==> src/rtl/auto_contrast_ctrl_pkg.sv <==
// Shared types, widths and constants for the auto-contrast controller.
package auto_contrast_ctrl_pkg;

    localparam int unsigned LUMA_W     = 8;
    localparam int unsigned DIVIDEND_W = 10;
    localparam int unsigned GAIN_W     = 8;
    localparam int unsigned PROD_W     = 16;
    localparam int unsigned CNT_W      = 4;

    localparam logic [DIVIDEND_W-1:0] DIVIDEND   = 10'd1020;
    localparam logic [CNT_W-1:0]      DIV_CYCLES = 4'd10;

    typedef struct packed {
        logic [7:0] r;
        logic [7:0] g;
        logic [7:0] b;
    } rgbT;

    typedef enum logic [1:0] {IDLE, DIVIDE, APPLY} ctrlStateT;

    // Y = (R + 2G + B) >> 2, truncating
    function automatic logic [LUMA_W-1:0] lumaOf(input rgbT px);
        logic [DIVIDEND_W-1:0] sum;
        sum = DIVIDEND_W'(px.r) + DIVIDEND_W'({px.g, 1'b0}) + DIVIDEND_W'(px.b);
        return LUMA_W'(sum >> 2);
    endfunction

endpackage

==> src/rtl/auto_contrast_ctrl_if.sv <==
// Pixel stream in, contrast/brightness parameters out.
interface auto_contrast_ctrl_if;
    import auto_contrast_ctrl_pkg::*;

    rgbT        tRGB;
    logic       pix_valid;
    logic       frame_start;
    logic       frame_end;
    logic [7:0] contrast;
    logic [7:0] brightness;
    logic       params_valid;
    logic       busy;
    logic       overrun;

    modport master (
        output tRGB, pix_valid, frame_start, frame_end,
        input  contrast, brightness, params_valid, busy, overrun
    );

    modport slave (
        input  tRGB, pix_valid, frame_start, frame_end,
        output contrast, brightness, params_valid, busy, overrun
    );

endinterface

==> src/rtl/auto_contrast_ctrl_divider.sv <==
// Restoring divider: one quotient bit per clock, done pulses after DIV_CYCLES iterations.
module seq_divider_10x8
    import auto_contrast_ctrl_pkg::*;
(
    input  logic                  clk,
    input  logic                  reset_n,
    input  logic                  start,
    input  logic [DIVIDEND_W-1:0] dividend,
    input  logic [LUMA_W-1:0]     divisor,
    output logic                  done,
    output logic [DIVIDEND_W-1:0] quotient,
    output logic                  divByZero
);

    logic [LUMA_W-1:0] dvs;
    logic [LUMA_W-1:0] rem;
    logic [CNT_W-1:0]  cnt;
    logic              running;
    logic [LUMA_W:0]   remShift_c;
    logic [LUMA_W-1:0] diff_c;
    logic              qBit_c;

    // quotient doubles as the dividend shift register while running
    always_comb begin
        remShift_c = {rem, quotient[DIVIDEND_W-1]};
        qBit_c     = remShift_c >= {1'b0, dvs};
        diff_c     = LUMA_W'(remShift_c - {1'b0, dvs});
    end

    always_ff @(posedge clk or negedge reset_n) begin
        if (!reset_n) begin
            dvs       <= '0;
            rem       <= '0;
            cnt       <= '0;
            running   <= 1'b0;
            done      <= 1'b0;
            quotient  <= '0;
            divByZero <= 1'b0;
        end else begin
            done <= 1'b0;
            if (start) begin
                quotient  <= dividend;
                rem       <= '0;
                dvs       <= divisor;
                cnt       <= DIV_CYCLES;
                running   <= 1'b1;
                divByZero <= (divisor == '0);
            end else if (running) begin
                rem      <= qBit_c ? diff_c : LUMA_W'(remShift_c);
                quotient <= {quotient[DIVIDEND_W-2:0], qBit_c};
                cnt      <= cnt - CNT_W'(1);
                if (cnt == CNT_W'(1)) begin
                    running <= 1'b0;
                    done    <= 1'b1;
                end
            end
        end
    end

endmodule

==> src/rtl/auto_contrast_ctrl.sv <==
// Per-frame luma min/max measurement and contrast/brightness computation.
module auto_contrast_ctrl
    import auto_contrast_ctrl_pkg::*;
#(
    parameter logic [GAIN_W-1:0] MIN_GAIN = 8'd4,
    parameter logic [GAIN_W-1:0] MAX_GAIN = 8'd32
)(
    input  logic                 clk,
    input  logic                 reset_n,
    auto_contrast_ctrl_if.slave  vid
);

    logic [LUMA_W-1:0]     yC, minR, maxR, minMerged_c, maxMerged_c, snapMax;
    logic                  seenR, seenMerged_c, divStart_c;
    logic                  divDone, divZero;
    logic [DIVIDEND_W-1:0] divQuot, quot_c;
    logic [GAIN_W-1:0]     gain_c, contrastR, brightR, bright_c;
    logic [PROD_W-1:0]     scaled_c;
    logic                  pvR, busyR, overrunR;
    ctrlStateT             state;

    // running stats including this cycle's pixel, used both to accumulate and to close a frame
    always_comb begin
        yC           = lumaOf(vid.tRGB);
        minMerged_c  = minR;
        maxMerged_c  = maxR;
        seenMerged_c = seenR | vid.pix_valid;
        if (vid.pix_valid) begin
            minMerged_c = (seenR && minR < yC) ? minR : yC;
            maxMerged_c = (seenR && maxR > yC) ? maxR : yC;
        end
        divStart_c = vid.frame_end && seenMerged_c && !busyR;
    end

    always_ff @(posedge clk or negedge reset_n) begin
        if (!reset_n) begin
            minR  <= '0;
            maxR  <= '0;
            seenR <= 1'b0;
        end else if (vid.frame_start) begin
            seenR <= vid.pix_valid;
            minR  <= vid.pix_valid ? yC : '1;
            maxR  <= vid.pix_valid ? yC : '0;
        end else if (vid.pix_valid) begin
            seenR <= 1'b1;
            minR  <= minMerged_c;
            maxR  <= maxMerged_c;
        end
    end

    seq_divider_10x8 uDiv (
        .clk       (clk),
        .reset_n   (reset_n),
        .start     (divStart_c),
        .dividend  (DIVIDEND),
        .divisor   (maxMerged_c - minMerged_c),
        .done      (divDone),
        .quotient  (divQuot),
        .divByZero (divZero)
    );

    // gain clamp and brightness offset that keeps max_snap*gain at full scale
    always_comb begin
        quot_c = divZero ? DIVIDEND_W'(MAX_GAIN) : divQuot;
        if (quot_c < DIVIDEND_W'(MIN_GAIN))      gain_c = MIN_GAIN;
        else if (quot_c > DIVIDEND_W'(MAX_GAIN)) gain_c = MAX_GAIN;
        else                                     gain_c = GAIN_W'(quot_c);
        scaled_c = (PROD_W'(snapMax) * PROD_W'(gain_c)) >> 2;
        bright_c = (scaled_c >= PROD_W'(255)) ? '0 : GAIN_W'(PROD_W'(255) - scaled_c);
    end

    always_ff @(posedge clk or negedge reset_n) begin
        if (!reset_n) begin
            state     <= IDLE;
            snapMax   <= '0;
            contrastR <= MIN_GAIN;
            brightR   <= '0;
            pvR       <= 1'b0;
            busyR     <= 1'b0;
            overrunR  <= 1'b0;
        end else begin
            pvR <= 1'b0;
            if (vid.frame_end && busyR) overrunR <= 1'b1;
            unique case (state)
                IDLE: begin
                    if (divStart_c) begin
                        snapMax <= maxMerged_c;
                        busyR   <= 1'b1;
                        state   <= DIVIDE;
                    end else if (pvR) begin
                        busyR <= 1'b0;
                    end
                end
                DIVIDE: if (divDone) state <= APPLY;
                APPLY: begin
                    contrastR <= gain_c;
                    brightR   <= bright_c;
                    pvR       <= 1'b1;
                    state     <= IDLE;
                end
                default: state <= IDLE;
            endcase
        end
    end

    assign vid.contrast     = contrastR;
    assign vid.brightness   = brightR;
    assign vid.params_valid = pvR;
    assign vid.busy         = busyR;
    assign vid.overrun      = overrunR;

endmodule
==> src/flat_wrapper.sv <==
// flat-port wrapper written by rule: the top's interface ports become plain ports
module auto_contrast_ctrl_flat import auto_contrast_ctrl_pkg::*;
#(
    parameter logic [GAIN_W-1:0] MIN_GAIN = 8'd4,
    parameter logic [GAIN_W-1:0] MAX_GAIN = 8'd32
)
  (clk, reset_n, vid_tRGB, vid_pix_valid, vid_frame_start, vid_frame_end, vid_contrast, vid_brightness, vid_params_valid, vid_busy, vid_overrun);
  auto_contrast_ctrl_if vid_i ();
  input  logic clk;
  input  logic reset_n;
  input wire logic [$bits(vid_i.tRGB)-1:0] vid_tRGB;
  input wire logic [$bits(vid_i.pix_valid)-1:0] vid_pix_valid;
  input wire logic [$bits(vid_i.frame_start)-1:0] vid_frame_start;
  input wire logic [$bits(vid_i.frame_end)-1:0] vid_frame_end;
  output wire logic [$bits(vid_i.contrast)-1:0] vid_contrast;
  output wire logic [$bits(vid_i.brightness)-1:0] vid_brightness;
  output wire logic [$bits(vid_i.params_valid)-1:0] vid_params_valid;
  output wire logic [$bits(vid_i.busy)-1:0] vid_busy;
  output wire logic [$bits(vid_i.overrun)-1:0] vid_overrun;
  assign vid_i.tRGB = vid_tRGB;
  assign vid_i.pix_valid = vid_pix_valid;
  assign vid_i.frame_start = vid_frame_start;
  assign vid_i.frame_end = vid_frame_end;
  assign vid_contrast = vid_i.contrast;
  assign vid_brightness = vid_i.brightness;
  assign vid_params_valid = vid_i.params_valid;
  assign vid_busy = vid_i.busy;
  assign vid_overrun = vid_i.overrun;
  auto_contrast_ctrl #(.MIN_GAIN(MIN_GAIN), .MAX_GAIN(MAX_GAIN)) u_core (.clk(clk), .reset_n(reset_n), .vid(vid_i));
endmodule
==> config.mk <==
export PLATFORM = asap7
export DESIGN_NAME = auto_contrast_ctrl_flat
export DESIGN_NICKNAME = d
export VERILOG_FILES = /design/src/rtl/auto_contrast_ctrl_pkg.sv /design/src/rtl/auto_contrast_ctrl_if.sv /design/src/rtl/auto_contrast_ctrl_divider.sv /design/src/rtl/auto_contrast_ctrl.sv /design/src/flat_wrapper.sv
export SDC_FILE = /design/constraint.sdc
export NUM_CORES = 1
export LEC_CHECK = 0
export BUFFER_PORTS_ARGS = -buffer_cell BUFx3_ASAP7_75t_R
export CAP_MARGIN = 20
export CORE_UTILIZATION = 45
export CORNER = BC
export CTS_CLUSTER_DIAMETER = 25
export DETAILED_ROUTE_END_ITERATION = 8
export MAX_ROUTING_LAYER = M5
export PLACE_DENSITY = 0.63
export RECOVER_POWER = 25
export SYNTH_ARGS = -nofsm -noshare
export SYNTH_HDL_FRONTEND = slang
export SYNTH_SLANG_ARGS = --single-unit
export TNS_END_PERCENT = 5
==> constraint.sdc <==
# times in ps, capacitances in fF
create_clock -name clk -period 1100 [get_ports clk]
set_input_delay 110 -clock clk [delete_from_list [all_inputs] [get_ports clk]]
set_output_delay 110 -clock clk [all_outputs]
set_load 5 [all_outputs]
Word level (Yosys, flattened, before mapping):

Index checks and enable logic that the tools add are counted.

* multipliers: 1
* eq/ne operators: 5
* $add $sub $neg: 6
* shifts and indexed selects: 0
* reduce and logical (&&, ||, !) cells: 14
* divide/modulo/power cells: 0
* bitwise logic cells: 1
* multiplexer cells: 35
* magnitude comparators: 6

Operators with widths (count)
* 8-bit two-way mux: 16
* 10-bit two-way mux: 3
* 8-bit by 8-bit multiplier with 16-bit output: 1
* 8-bit subtractor: 2
* 14-bit by 8-bit greater-or-equal comparator with 1-bit output, second input constant: 1
* 1-bit two-way mux: 11
* 10-bit by 8-bit adder with 10-bit output: 1
* 8-bit by 9-bit adder with 10-bit output: 1
* 10-bit by 6-bit > comparator with 1-bit output, second input constant: 1
* 10-bit by 3-bit < comparator with 1-bit output, second input constant: 1
* 9-bit by 8-bit greater-or-equal comparator with 1-bit output: 1
* 8-bit > comparator: 1
* 8-bit logical NOT: 1
* 8-bit < comparator: 1
* 4-bit two-way mux: 2
* 8-bit subtractor, first input constant: 1
* 2-bit AND reduction: 3
* 2-bit nonzero test: 3
* 1-bit logical AND: 5
* 4-bit by 1-bit == test with 1-bit output, second input constant: 1
* 2-bit two-way mux: 2
* 2-bit case mux with 2 select lines: 1
* 4-bit by 1-bit subtractor with 4-bit output, second input constant: 1
* 2-bit by 1-bit == test with 1-bit output, second input constant: 1
* 6 further kinds: 6

* flip-flop bits (word level): 79
* ROM bits: 0
* RAM bits: 0
* latch bits: 0
* memories kept: 0
* output and inout port bits: 19
* logic and storage cells: 85
* bits of input ports: 29

Logic depth before layout (Yosys ltp):

Gate-level depths: netlist of the first run.

* depth after elaboration: 8
* mapped depth: 25
* mapped depth without buffers: 22

Modules after synthesis:

A second synthesis of the first run with hierarchy kept.

* cells, all modules: 846
* area, all modules: 109.467 sq um

By module, submodules not included
* auto_contrast_ctrl: instances 1, area each 80.409 sq um, sequential area each 16.680 sq um, cells each 641
* seq_divider_10x8: instances 1, area each 29.058 sq um, sequential area each 12.510 sq um, cells each 205

Worst setup path after synthesis of the first run:

Ideal clock, no wire load.

* kind: input to register
* from: input port vid_tRGB[2]
* to: register u_core.uDiv.divByZero
* stages: 21
* data required time: 1085.2 ps
* setup time: 14.8 ps
* slack: 470.8 ps
* buffers on the path: 2
* data arrival time: 614.4 ps
* path through: FAx1 > FAx1 > AND2x2 > MAJx2 > MAJx2 > MAJx2 > OA211x2 > BUFx6f > OA31x2 > BUFx6f > NOR2x1 > AO21x2 > NOR2x1 > FAx1 > INVx1 > FAx1 > OA22x2 > AO22x2 > XNOR2x1 > AND4x1 > AO32x2

* longest elaborated chain between the ends: 7
* elaborated cells between the ends (all ways): 11
* classes of those cells: add/sub (2); order compare (2); mux (4); reduce/logical (3)

Ends and longest elaborated chain
* start: declaration: line flat_wrapper.sv:11 `input wire logic [$bits(vid_i.tRGB)-1:0] vid_tRGB;`
* 10-bit by 8-bit adder with 10-bit output (*): line auto_contrast_ctrl_pkg.sv:24 `sum = DIVIDEND_W'(px.r) + DIVIDEND_W'({px.g, 1'b0}) + DIVIDEND_W'(px.b);`
* 8-bit > comparator / 8-bit < comparator (equally long branches): line auto_contrast_ctrl.sv:30, auto_contrast_ctrl.sv:29
* 1-bit logical AND, on equally long branches: line auto_contrast_ctrl.sv:30, auto_contrast_ctrl.sv:29
* 8-bit two-way mux, on equally long branches: line auto_contrast_ctrl.sv:30, auto_contrast_ctrl.sv:29
* 8-bit two-way mux: line auto_contrast_ctrl.sv:28 `if (vid.pix_valid) begin`
* 8-bit subtractor (*): line auto_contrast_ctrl.sv:56 `.divisor (maxMerged_c - minMerged_c),`
* 8-bit logical NOT (*): line auto_contrast_ctrl_divider.sv:47 `divByZero <= (divisor == '0);`
* end signal: assignment: line auto_contrast_ctrl_divider.sv:47
* end: declaration: line auto_contrast_ctrl_divider.sv:12 `output logic divByZero`

Mark *: on every way between the ends. The rest lies on a longest branch, timed or not.
A chain may end at the register's enable or synchronous reset.

Worst setup path after layout of the first run:

* from: input port vid_tRGB[9]
* to: register u_core.uDiv.divByZero

* longest elaborated chain between the ends: 8
* elaborated cells between the ends (all ways): 12
* classes of those cells: add/sub (3); order compare (2); mux (4); reduce/logical (3)

Ends and longest elaborated chain (line)
* 8-bit by 9-bit adder with 10-bit output (*): auto_contrast_ctrl_pkg.sv:24
* 10-bit by 8-bit adder with 10-bit output (*): auto_contrast_ctrl_pkg.sv:24
* 8-bit > comparator / 8-bit < comparator (equally long branches): auto_contrast_ctrl.sv:30, auto_contrast_ctrl.sv:29
* 1-bit logical AND, on equally long branches: auto_contrast_ctrl.sv:30, auto_contrast_ctrl.sv:29
* 8-bit two-way mux, on equally long branches: auto_contrast_ctrl.sv:30, auto_contrast_ctrl.sv:29
* 8-bit two-way mux: auto_contrast_ctrl.sv:28
* 8-bit subtractor (*): auto_contrast_ctrl.sv:56
* 8-bit logical NOT (*): auto_contrast_ctrl_divider.sv:47

Marked as above.

==> metrics.txt, run 1 <==
first-pass GRT wire length=3001 um; vias in the first global route=6412; Synth top area share=29.22%; Root Driver=BUFx4; Post-Place Cell Area=108.3 sq um; Post-synth ARST share=100.0%; final setup fails=0; vias post-DR=6733; multi-input combinational cell area=63.98 sq um; synthesized netlist cell count=745; cell area after synthesis=99.90 sq um; Worst-Skew Late Latency=50 ps; Register Area=29.19 sq um; Min-Delay Endpoint=u_core.uDiv.rem[7]$_DFFE_PN0P_; crit path DAT=667 ps; CTS max path bufs=2; Core Region=216.5 sq um; Slew @ Worst Pin=209.7 ps; Site Rows=54; Final period util=57.43%; Hold Path Origin=u_core.uDiv.rem[7]$_DFFE_PN0P_; Layout area overhead=10.36%; capturing point of the worst reg2reg path=u_core.vid.brightness[1]$_DFFE_PN0P_; DIE HEIGHT=16.90 um; Seq/Total Area, Yosys=29.22%; Ant. Diodes=0; #FFs+latches synth=77; R2R depth=20; worst path required time=1135 ps; H-tree depth=3; Post-CTS Setup Inserts=0; CTS sink count=77; TritonRoute pass-1 iters=4; post-route ant nets=0; WHS=38.48 ps; ratio of cells with drive above 1 in the final layout=36.33%; synth top area cells=DFFASRHQNx1 29%, XNOR2x2 7.9%, FAx1 5.9%, NAND2x1 5.0%, AO21x1 4.4%; CTS clk-pin slew, worst paths=22 ps; pin count of the biggest net entering global routing=55; Nets=909; overall power=764.1 uW; hold_buf cts=0; GRT overflow=0; top_reg_cell synth=DFFASRHQNx1; static leakage=65.91 nW; Inst Count DP=948; post-DR wirelength/cell=1.861 um; Slew HR=34.47%; CTS tree=built; RSZ-0062 raised after global routing=false; WL final=1794 um; hold depth=1; Synth Warn #=1; total I/O pin count=48; post-synth top area cell=DFFASRHQNx1; Horiz. Die Dim=16.90 um; PortBufs=45; f_max=1583 MHz; Crit. End Element=register; CTS Buf Count=9; final instance area=110.3 sq um; Setup TNS Final=0 ps; setup slack, reg-to-reg=516 ps; initial DRC count=121; CP Class=in2reg; Slew Viols, Final=0; drt drc=0; Final HPWL DP=1460 um; Critical R2R Launch=u_core.uDiv.quotient[9]$_DFFE_PN0P_; worst min path class=reg2reg; RePlAce Congestion=0.6296; status=finished, final reports clean; die outline area=285.6 sq um; Resized Gates After CTS=0; CP startpoint kind=primary input; IR drop worst, VDD=1435 uV; Period minus WS final=631.8 ps; Layout fillers=1138; Via density=6.984; GRT Util Overall=10.28%; non-filler cells in the finished layout=964; Initial Utilization=46.14%; Mean Syn Cell Area=0.1341 sq um; pwr dens=6930 nW/um^2; Final Hold Fails=0; Netlist cell types=47; Worst Skew=4.382 ps; max-cap violations=0; Max Fanout on Critical Path=12
-- report_power, final --
part	internal, mW	switching (mW)
combinational	0.251	0.231
clock	0.0304	0.0451
sequential	0.150	0.0566
-- critical path, stage by stage --
cell	delay, ps
BUFx3	12
FAx1	64
FAx1	112
AND2x2	36
MAJx2	21
MAJx2	20
MAJx2	19
OA211x2	32
OA31x2	35
NOR2x1	11
AO21x1	19
INVx1	12
FAx1	21
INVx1	13
FAx1	27
OA22x2	22
AO22x2	18
XNOR2x1	18
AND4x1	22
AO32x2	20
-- cell usage in the layout (no fill, tap or decap), drive strengths merged, types with 10 or more instances in the layout --
cell	instances
INV	102
DFFASRHQN	77
TIEHI	77
NAND2	59
XNOR2	56
BUF	56
AO21	51
AND2	50
OR2	35
OA21	32
FA	29
MAJ	28
XOR2	25
NOR2	22
AND3	20
OAI21	17
OR3	17
AO32	16
OAI22	15
AOI21	12
OA211	10
AOI22	10
-- worst max-delay path by stage --
stage / cells past startpoint / startpoint / endpoint / slack, ps
global route: 20 / vid_tRGB[9] / u_core.uDiv.divByZero$_DFFE_PN0P_ / 452
finish: 20 / vid_tRGB[9] / u_core.uDiv.divByZero$_DFFE_PN0P_ / 468
detailed placement: 20 / vid_tRGB[2] / u_core.uDiv.divByZero$_DFFE_PN0P_ / 417
CTS: 20 / vid_tRGB[2] / u_core.uDiv.divByZero$_DFFE_PN0P_ / 469
global placement: 20 / vid_tRGB[2] / u_core.uDiv.divByZero$_DFFE_PN0P_ / 428
floorplan: 21 / vid_tRGB[2] / u_core.uDiv.divByZero$_DFFE_PN0P_ / 471
-- stage by stage --
stage | util, % | setup slack, ps
final | 50.92 | 468.2
after global routing | 50.92 | 452.1
after CTS | 51.05 | 469.0
after detailed placement | 50.03 | 417.3
after global placement | 49.88 | 428.4
after floorplan | - | 470.8
-- final cells by class --
class	count	share of cell area [%]
inverter	98	3.888
sequential	77	26.47
clock inverter	6	0.9654
timing repair buffer	46	3.610
tie	79	3.134
tap	108	2.856
multi-input combinational	540	58.03
clock buffer	10	1.045
-- flip-flops by register name (all words and copies together), names as in the netlist, 4 cells and up --
name                   cells
u_core.snapMax             8
u_core.vid.contrast        6
u_core.uDiv.dvs            8
u_core.maxR                8
u_core.uDiv.quotient      10
u_core.uDiv.cnt            4
u_core.uDiv.rem            8
u_core.vid.brightness      8
u_core.minR                8
-- cells in the mapped netlist (2+ instances only) --
cell type and count:
AND2x2 48, AND2x4 2, AND3x1 16, AND3x2 3, AND4x1 6, AO21x1 50
AO221x1 4, AO22x1 2, AO31x2 2, AO32x1 15, AOI21x1 12, AOI22x1 10
BUFx2 22, BUFx3 2, BUFx6f 4, DFFASRHQNx1 77, FAx1 29, INVx1 98
MAJx2 28, NAND2x1 57, NAND2x2 2, NAND3x1 4, NOR2x1 22, OA211x2 10
OA21x2 32, OA22x2 3, OA31x2 3, OAI21x1 17, OAI22x1 15, OR2x2 35
OR3x1 16, OR4x1 4, OR5x1 4, XNOR2x1 7, XNOR2x2 49, XOR2x2 24
-- kinds of logic after synthesis --
family | count (synthesis) | share of synthesized area (%)
AOI/OAI and AO/OA | 179 | 20.56
xor gates and xnor gates | 81 | 13.12
adders and majority gates | 57 | 9.603
buffers and inverters | 126 | 6.655
DFF | 77 | 29.22
other | 2 | 0.08757
and+or+nand+nor | 223 | 20.75
-- layer usage --
| metal | global-route usage, % | routed length [um] | vias up |
|---|---|---|---|
| M3 | 17.14 | 949 | 242 |
| M7 | - | 0 | - |
| M6 | - | 0 | 0 |
| M4 | 1.573 | 99 | 46 |
| M2 | 17.84 | 705 | 3897 |
| M5 | 1.615 | 38 | 0 |
| M1 | - | - | 2548 |
(Power assumes the default switching activity.)
==> inputs of run 2 (changes only) <==
==> constraint.sdc (replaced) <==
# times in ps, capacitances in fF
create_clock -name clk -period 608 [get_ports clk]
set_input_delay 60.8 -clock clk [delete_from_list [all_inputs] [get_ports clk]]
set_output_delay 60.8 -clock clk [all_outputs]
set_load 5 [all_outputs]
==> metrics.txt, run 2 (synthesis results as in run 1) <==
vias post-DR=6741 (+0.12%); CTS Buf Count=9 (unchanged); IR drop worst, VDD=2721 uV (+90%); f_max=1743 MHz; WL M2=710 um (+0.71%); overall power=1.372 mW (+80%); Slew HR=48.02% (+14 points); Crit. End Element=register; total I/O pin count=48 (unchanged); GRT overflow=0 (unchanged); DIE HEIGHT=16.90 um (unchanged); worst path required time=645 ps (-489 ps); Setup TNS Final=0 ps (unchanged); Worst Skew=4.960 ps (+0.5784 ps); GRT Util Overall=10.57% (+0.29 points); post-DR wirelength/cell=1.908 um (+2.5%); CTS max path bufs=2 (unchanged); M4 wire length=119 um (+20%); Hold Path Origin=vid_frame_end; Layout fillers=1179 (+3.6%); Final Hold Fails=0 (unchanged); Worst-Skew Late Latency=50 ps (about the same); Period minus WS final=573.8 ps; vias in the first global route=6401 (-0.17%); WL final=1843 um (+2.7%); CP startpoint kind=register; initial DRC count=146 (+21%); pwr dens=12470 nW/um^2 (+80%); H-tree depth=3 (unchanged); most frequent cells in the layout=98 x INVx1, 77 x DFFASRHQNx1, 77 x TIEHIx1; TritonRoute pass-1 iters=4 (unchanged); final setup fails=0 (unchanged); Final HPWL DP=1478 um (+1.3%); Largest Register=u_core.uDiv.quotient; die outline area=285.6 sq um (unchanged); Ant. Diodes=0 (unchanged); CTS sink count=77 (unchanged); CP Class=reg2reg; Post-CTS Setup Inserts=0 (unchanged); Via density=6.978 (about the same); worst min path class=in2reg; CTS clk-pin slew, worst paths=23 ps (about the same); Slew Viols, Final=0 (unchanged); Slew @ Worst Pin=166.3 ps (-43.37 ps); crit path DAT=611 ps (-55 ps); first-pass GRT wire length=3074 um (+2.4%); Root Driver=BUFx4; Initial Utilization=46.14% (unchanged); max reg flops=10 (unchanged); pin count of the biggest net entering global routing=42 (-24%); RSZ-0062 raised after global routing=false; RePlAce Congestion=0.6424 (+2.0%); Crit. Startpoint=u_core.uDiv.quotient[9]$_DFFE_PN0P_; post-route ant nets=0 (unchanged); Nets=911 (+0.22%); commonest non-fill, non-tap cell in the layout=INVx1; Site Rows=54 (unchanged); dpl ws=5.370 ps (-411.9 ps); status=finished, final reports clean; Critical R2R Launch=u_core.uDiv.quotient[9]$_DFFE_PN0P_; Max Fanout on Critical Path=12 (unchanged); Layout area overhead=10.11%; static leakage=65.85 nW (about the same); Core Region=216.5 sq um (unchanged); CTS tree=built; max-cap violations=0 (unchanged); Horiz. Die Dim=16.90 um (unchanged); PortBufs=45 (unchanged); ratio of cells with drive above 1 in the final layout=36.60% (+0.26 points); Final period util=94.37%; final setup margin=34.24 ps (-434.0 ps); multi-input combinational cell area=63.99 sq um (about the same); setup slack, reg-to-reg=34 ps (-482 ps); Register Area=29.19 sq um (unchanged); M3 wire length=971 um (+2.3%); drt drc=0 (unchanged)
-- run 2: cell count changes in the layout (fill, tap and decap cells not counted) --
cell,delta
AO21x1,-1
AO21x2,+1
CKINVDCx6p67,-1
INVx4,-1
BUFx12,-1
BUFx3,+3
INVx3,+2
-- run 2: metal layers --
metal	vias up	part of all wire (%)	GRT usage [%]
M2	3873	39	18.50
M5	0	2.2	1.600
M3	278	53	17.28
M4	37	6.5	1.959
M6	0	0	-
M7	-	0	-
M1	2553	-	-
-- run 2: stage by stage --
step | cell area [sq um] | cells | hold WS [ps] | util (%)
6_report | 110.0 | 966 | 22.81 | 50.81
5_1_grt | 110.0 | 966 | 19.34 | 50.81
4_1_cts | 110.3 | 966 | 17.95 | 50.92
3_5_place_dp | 108.5 | 950 | 38.60 | 50.11
3_3_place_gp | 108.2 | 949 | 38.07 | 49.96
2_1_floorplan | 103.3 | 822 | 35.01 | -
-- run 2: path summary, 6_finish.rpt --
check                                                        to  depth (start not counted)
max                        u_core.vid.brightness[1]$_DFFE_PN0P_                         20
min                              u_core.vid.overrun$_DFFE_PN0P_                          2
max reg2reg                u_core.vid.brightness[1]$_DFFE_PN0P_                         20
min reg2reg                      u_core.uDiv.rem[7]$_DFFE_PN0P_                          1
max in group asynchronous    u_core.vid.contrast[2]$_DFFE_PN1P_                          2
min in group asynchronous        u_core.uDiv.cnt[3]$_DFFE_PN0P_                          1
-- run 2: timing repair --
| action | in CTS | in global routing |
|---|---|---|
| resized for setup | 0 | 1 |
| hold buffers | 0 | 0 |
| endpoints found under the hold margin | 0 | 0 |
| endpoints found under the setup margin | 0 | 1 |
-- run 2: final cells by class --
cell class	count	share of cell area, %
well taps	108	2.863
clock inverters	6	0.7025
multi-input cells	540	58.17
tie cells	79	3.141
repair buffers	48	3.791
inverters	98	3.897
clock buffers	10	0.9013
flip-flops and latches	77	26.53
-- run 2: report_power, final --
group          leakage [nW]  switching (mW)  internal, mW
sequential             8.86           0.103         0.272
clock                  1.15          0.0781        0.0447
combinational          55.8           0.420         0.455
total                  65.8           0.601         0.772
-- run 2: critical path, cell delays in order, from the launching register on --
cell and delay [ps]:
DFFASRHQNx1 59, AND5x2 41, NAND2x1 20, AO21x2 35, OR2x2 24, XNOR2x2 22, XNOR2x2 26, FAx1 42
OR5x1 35, INVx1 10, FAx1 17, INVx1 13, FAx1 20, MAJx2 26, MAJx2 22, MAJx2 21
MAJx2 22, XNOR2x2 21, AO32x1 17, AND4x2 34, AO32x1 21
==> inputs of run 3 (changes only) <==
==> constraint.sdc (replaced) <==
# times in ps, capacitances in fF
create_clock -name clk -period 730 [get_ports clk]
set_input_delay 73 -clock clk [delete_from_list [all_inputs] [get_ports clk]]
set_output_delay 73 -clock clk [all_outputs]
set_load 5 [all_outputs]
==> metrics.txt, run 3 (synthesis results as in run 1) <==
dpl ws=87.22 ps (+81.85 ps); CTS tree=built; Largest Register=u_core.uDiv.quotient; Final period util=81.12%; Post-CTS Setup Inserts=0 (unchanged); DIE HEIGHT=16.90 um (unchanged); worst min path class=in2async; post-DR wirelength/cell=1.892 um (-0.83%); worst path required time=764 ps (+119 ps); pin count of the biggest net entering global routing=56 (+33%); ratio of cells with drive above 1 in the final layout=36.33% (-0.26 points); static leakage=65.81 nW (about the same); initial DRC count=181 (+24%); status=finished, final reports clean; H-tree depth=3 (unchanged); Via density=6.999 (+0.30%); CP startpoint kind=primary input; gr busiest metal=M2; Worst-Skew Late Latency=50 ps (about the same); RePlAce Congestion=0.6294 (-2.0%); grt M3 use=17.14% (-0.14 points); WHS=31.12 ps (+8.317 ps); final setup fails=0 (unchanged); total I/O pin count=48 (unchanged); CP Class=in2reg; Resized Gates After CTS=0 (unchanged); GR Util M2=18.85% (+0.34 points); RSZ-0062 raised after global routing=false; Root Driver=BUFx4; Max Fanout on Critical Path=12 (unchanged); PortBufs=45 (unchanged); die outline area=285.6 sq um (unchanged); Period minus WS final=592.1 ps; IR drop worst, VDD=2206 uV (-19%); GRT overflow=0 (unchanged); multi-input combinational cell area=63.98 sq um (about the same); Nets=909 (-0.22%); Initial Utilization=46.14% (unchanged); CTS Buf Count=9 (unchanged); TritonRoute pass-1 iters=3 (-1); Slew Viols, Final=0 (unchanged); Slew HR=36.56% (-11 points); Setup TNS Final=0 ps (unchanged); routing usage on M4=1.214% (-0.75 points); CTS sink count=77 (unchanged); vias post-DR=6747 (+0.089%); vias in the first global route=6392 (-0.14%); GRT Util Overall=10.47% (-0.10 points); hold_buf cts=0 (unchanged); Horiz. Die Dim=16.90 um (unchanged); max reg flops=10 (unchanged); drt drc=0 (unchanged); post-route ant nets=0 (unchanged); max-cap violations=0 (unchanged); crit path DAT=626 ps (+15 ps); Worst Skew=4.194 ps (-0.7663 ps); f_max=1689 MHz; Register Area=29.19 sq um (unchanged); Post-Place Cell Area=108.3 sq um (-0.16%); CTS clk-pin slew, worst paths=23 ps (about the same); CTS max path bufs=2 (unchanged); Core Region=216.5 sq um (unchanged); Final Hold Fails=0 (unchanged); Slew @ Worst Pin=203.0 ps (+36.67 ps); most frequent cells in the layout=98 x INVx1, 77 x DFFASRHQNx1, 77 x TIEHIx1; final instance area=110.4 sq um (+0.33%); Crit. End Element=register; Final HPWL DP=1467 um (-0.75%); WL final=1824 um (-1.0%); Layout area overhead=10.48%; Ant. Diodes=0 (unchanged); first-pass GRT wire length=3054 um (-0.65%); Layout fillers=1106 (-6.2%); pwr dens=10410 nW/um^2 (-17%); final setup margin=137.9 ps (+103.6 ps); Site Rows=54 (unchanged); commonest non-fill, non-tap cell in the layout=INVx1
==> run 3: worst paths after layout <==
kind	cells after the start	endpoint	start	slack, ps
max in group asynchronous	2	u_core.minR[4]$_DFFE_PN0P_	reset_n	580
min reg2reg	1	u_core.uDiv.rem[7]$_DFFE_PN0P_	u_core.uDiv.rem[7]$_DFFE_PN0P_	38
min in group clk	2	u_core.vid.overrun$_DFFE_PN0P_	vid_frame_end	32
max reg2reg	20	u_core.vid.brightness[0]$_DFFE_PN0P_	u_core.uDiv.quotient[9]$_DFFE_PN0P_	144
min	1	u_core.vid.params_valid$_DFF_PN0_	reset_n	31
max	20	u_core.uDiv.divByZero$_DFFE_PN0P_	vid_tRGB[2]	138
==> run 3: report_power, final <==
part,switching (mW),internal [mW]
logic,0.351,0.378
clock network,0.0700,0.0385
registers,0.0858,0.226
total,0.507,0.643
==> run 3: area by class of cell <==
type,instances,share of cell area [%]
clock buffers,9,0.8322
clock inverters,7,1.268
inverters,98,3.884
multi-input cells,540,57.97
flip-flops and latches,77,26.45
well taps,108,2.853
tie cells,79,3.131
repair buffers,46,3.620
==> run 3: per-layer routing <==
metal	wire length, um	part of all wire, %
M6	0	0
M3	967	53
M4	101	5.5
M5	40	2.2
M7	0	0
M2	715	39
==> run 3: per-stage QoR <==
stage / instances / total power, mW / util, %
final: 964 / 1.149 / 50.98
after global routing: 964 / 1.190 / 50.98
after CTS: 964 / 1.152 / 51.10
after detailed placement: 948 / 1.043 / 50.03
after global placement: 947 / 1.033 / 49.88
after floorplan: 822 / 0.9850 / -
==> run 3: critical path, stage by stage <==
cell and delay (ps):
BUFx3 11, FAx1 64, FAx1 108, AND2x2 34
MAJx2 20, MAJx2 20, MAJx2 19, OA211x2 33
OA31x2 36, NOR2x1 11, AO21x1 18, INVx1 12
FAx1 21, INVx1 13, FAx1 27, OA22x2 23
AO22x2 18, XNOR2x1 18, AND4x1 22, AO32x2 20
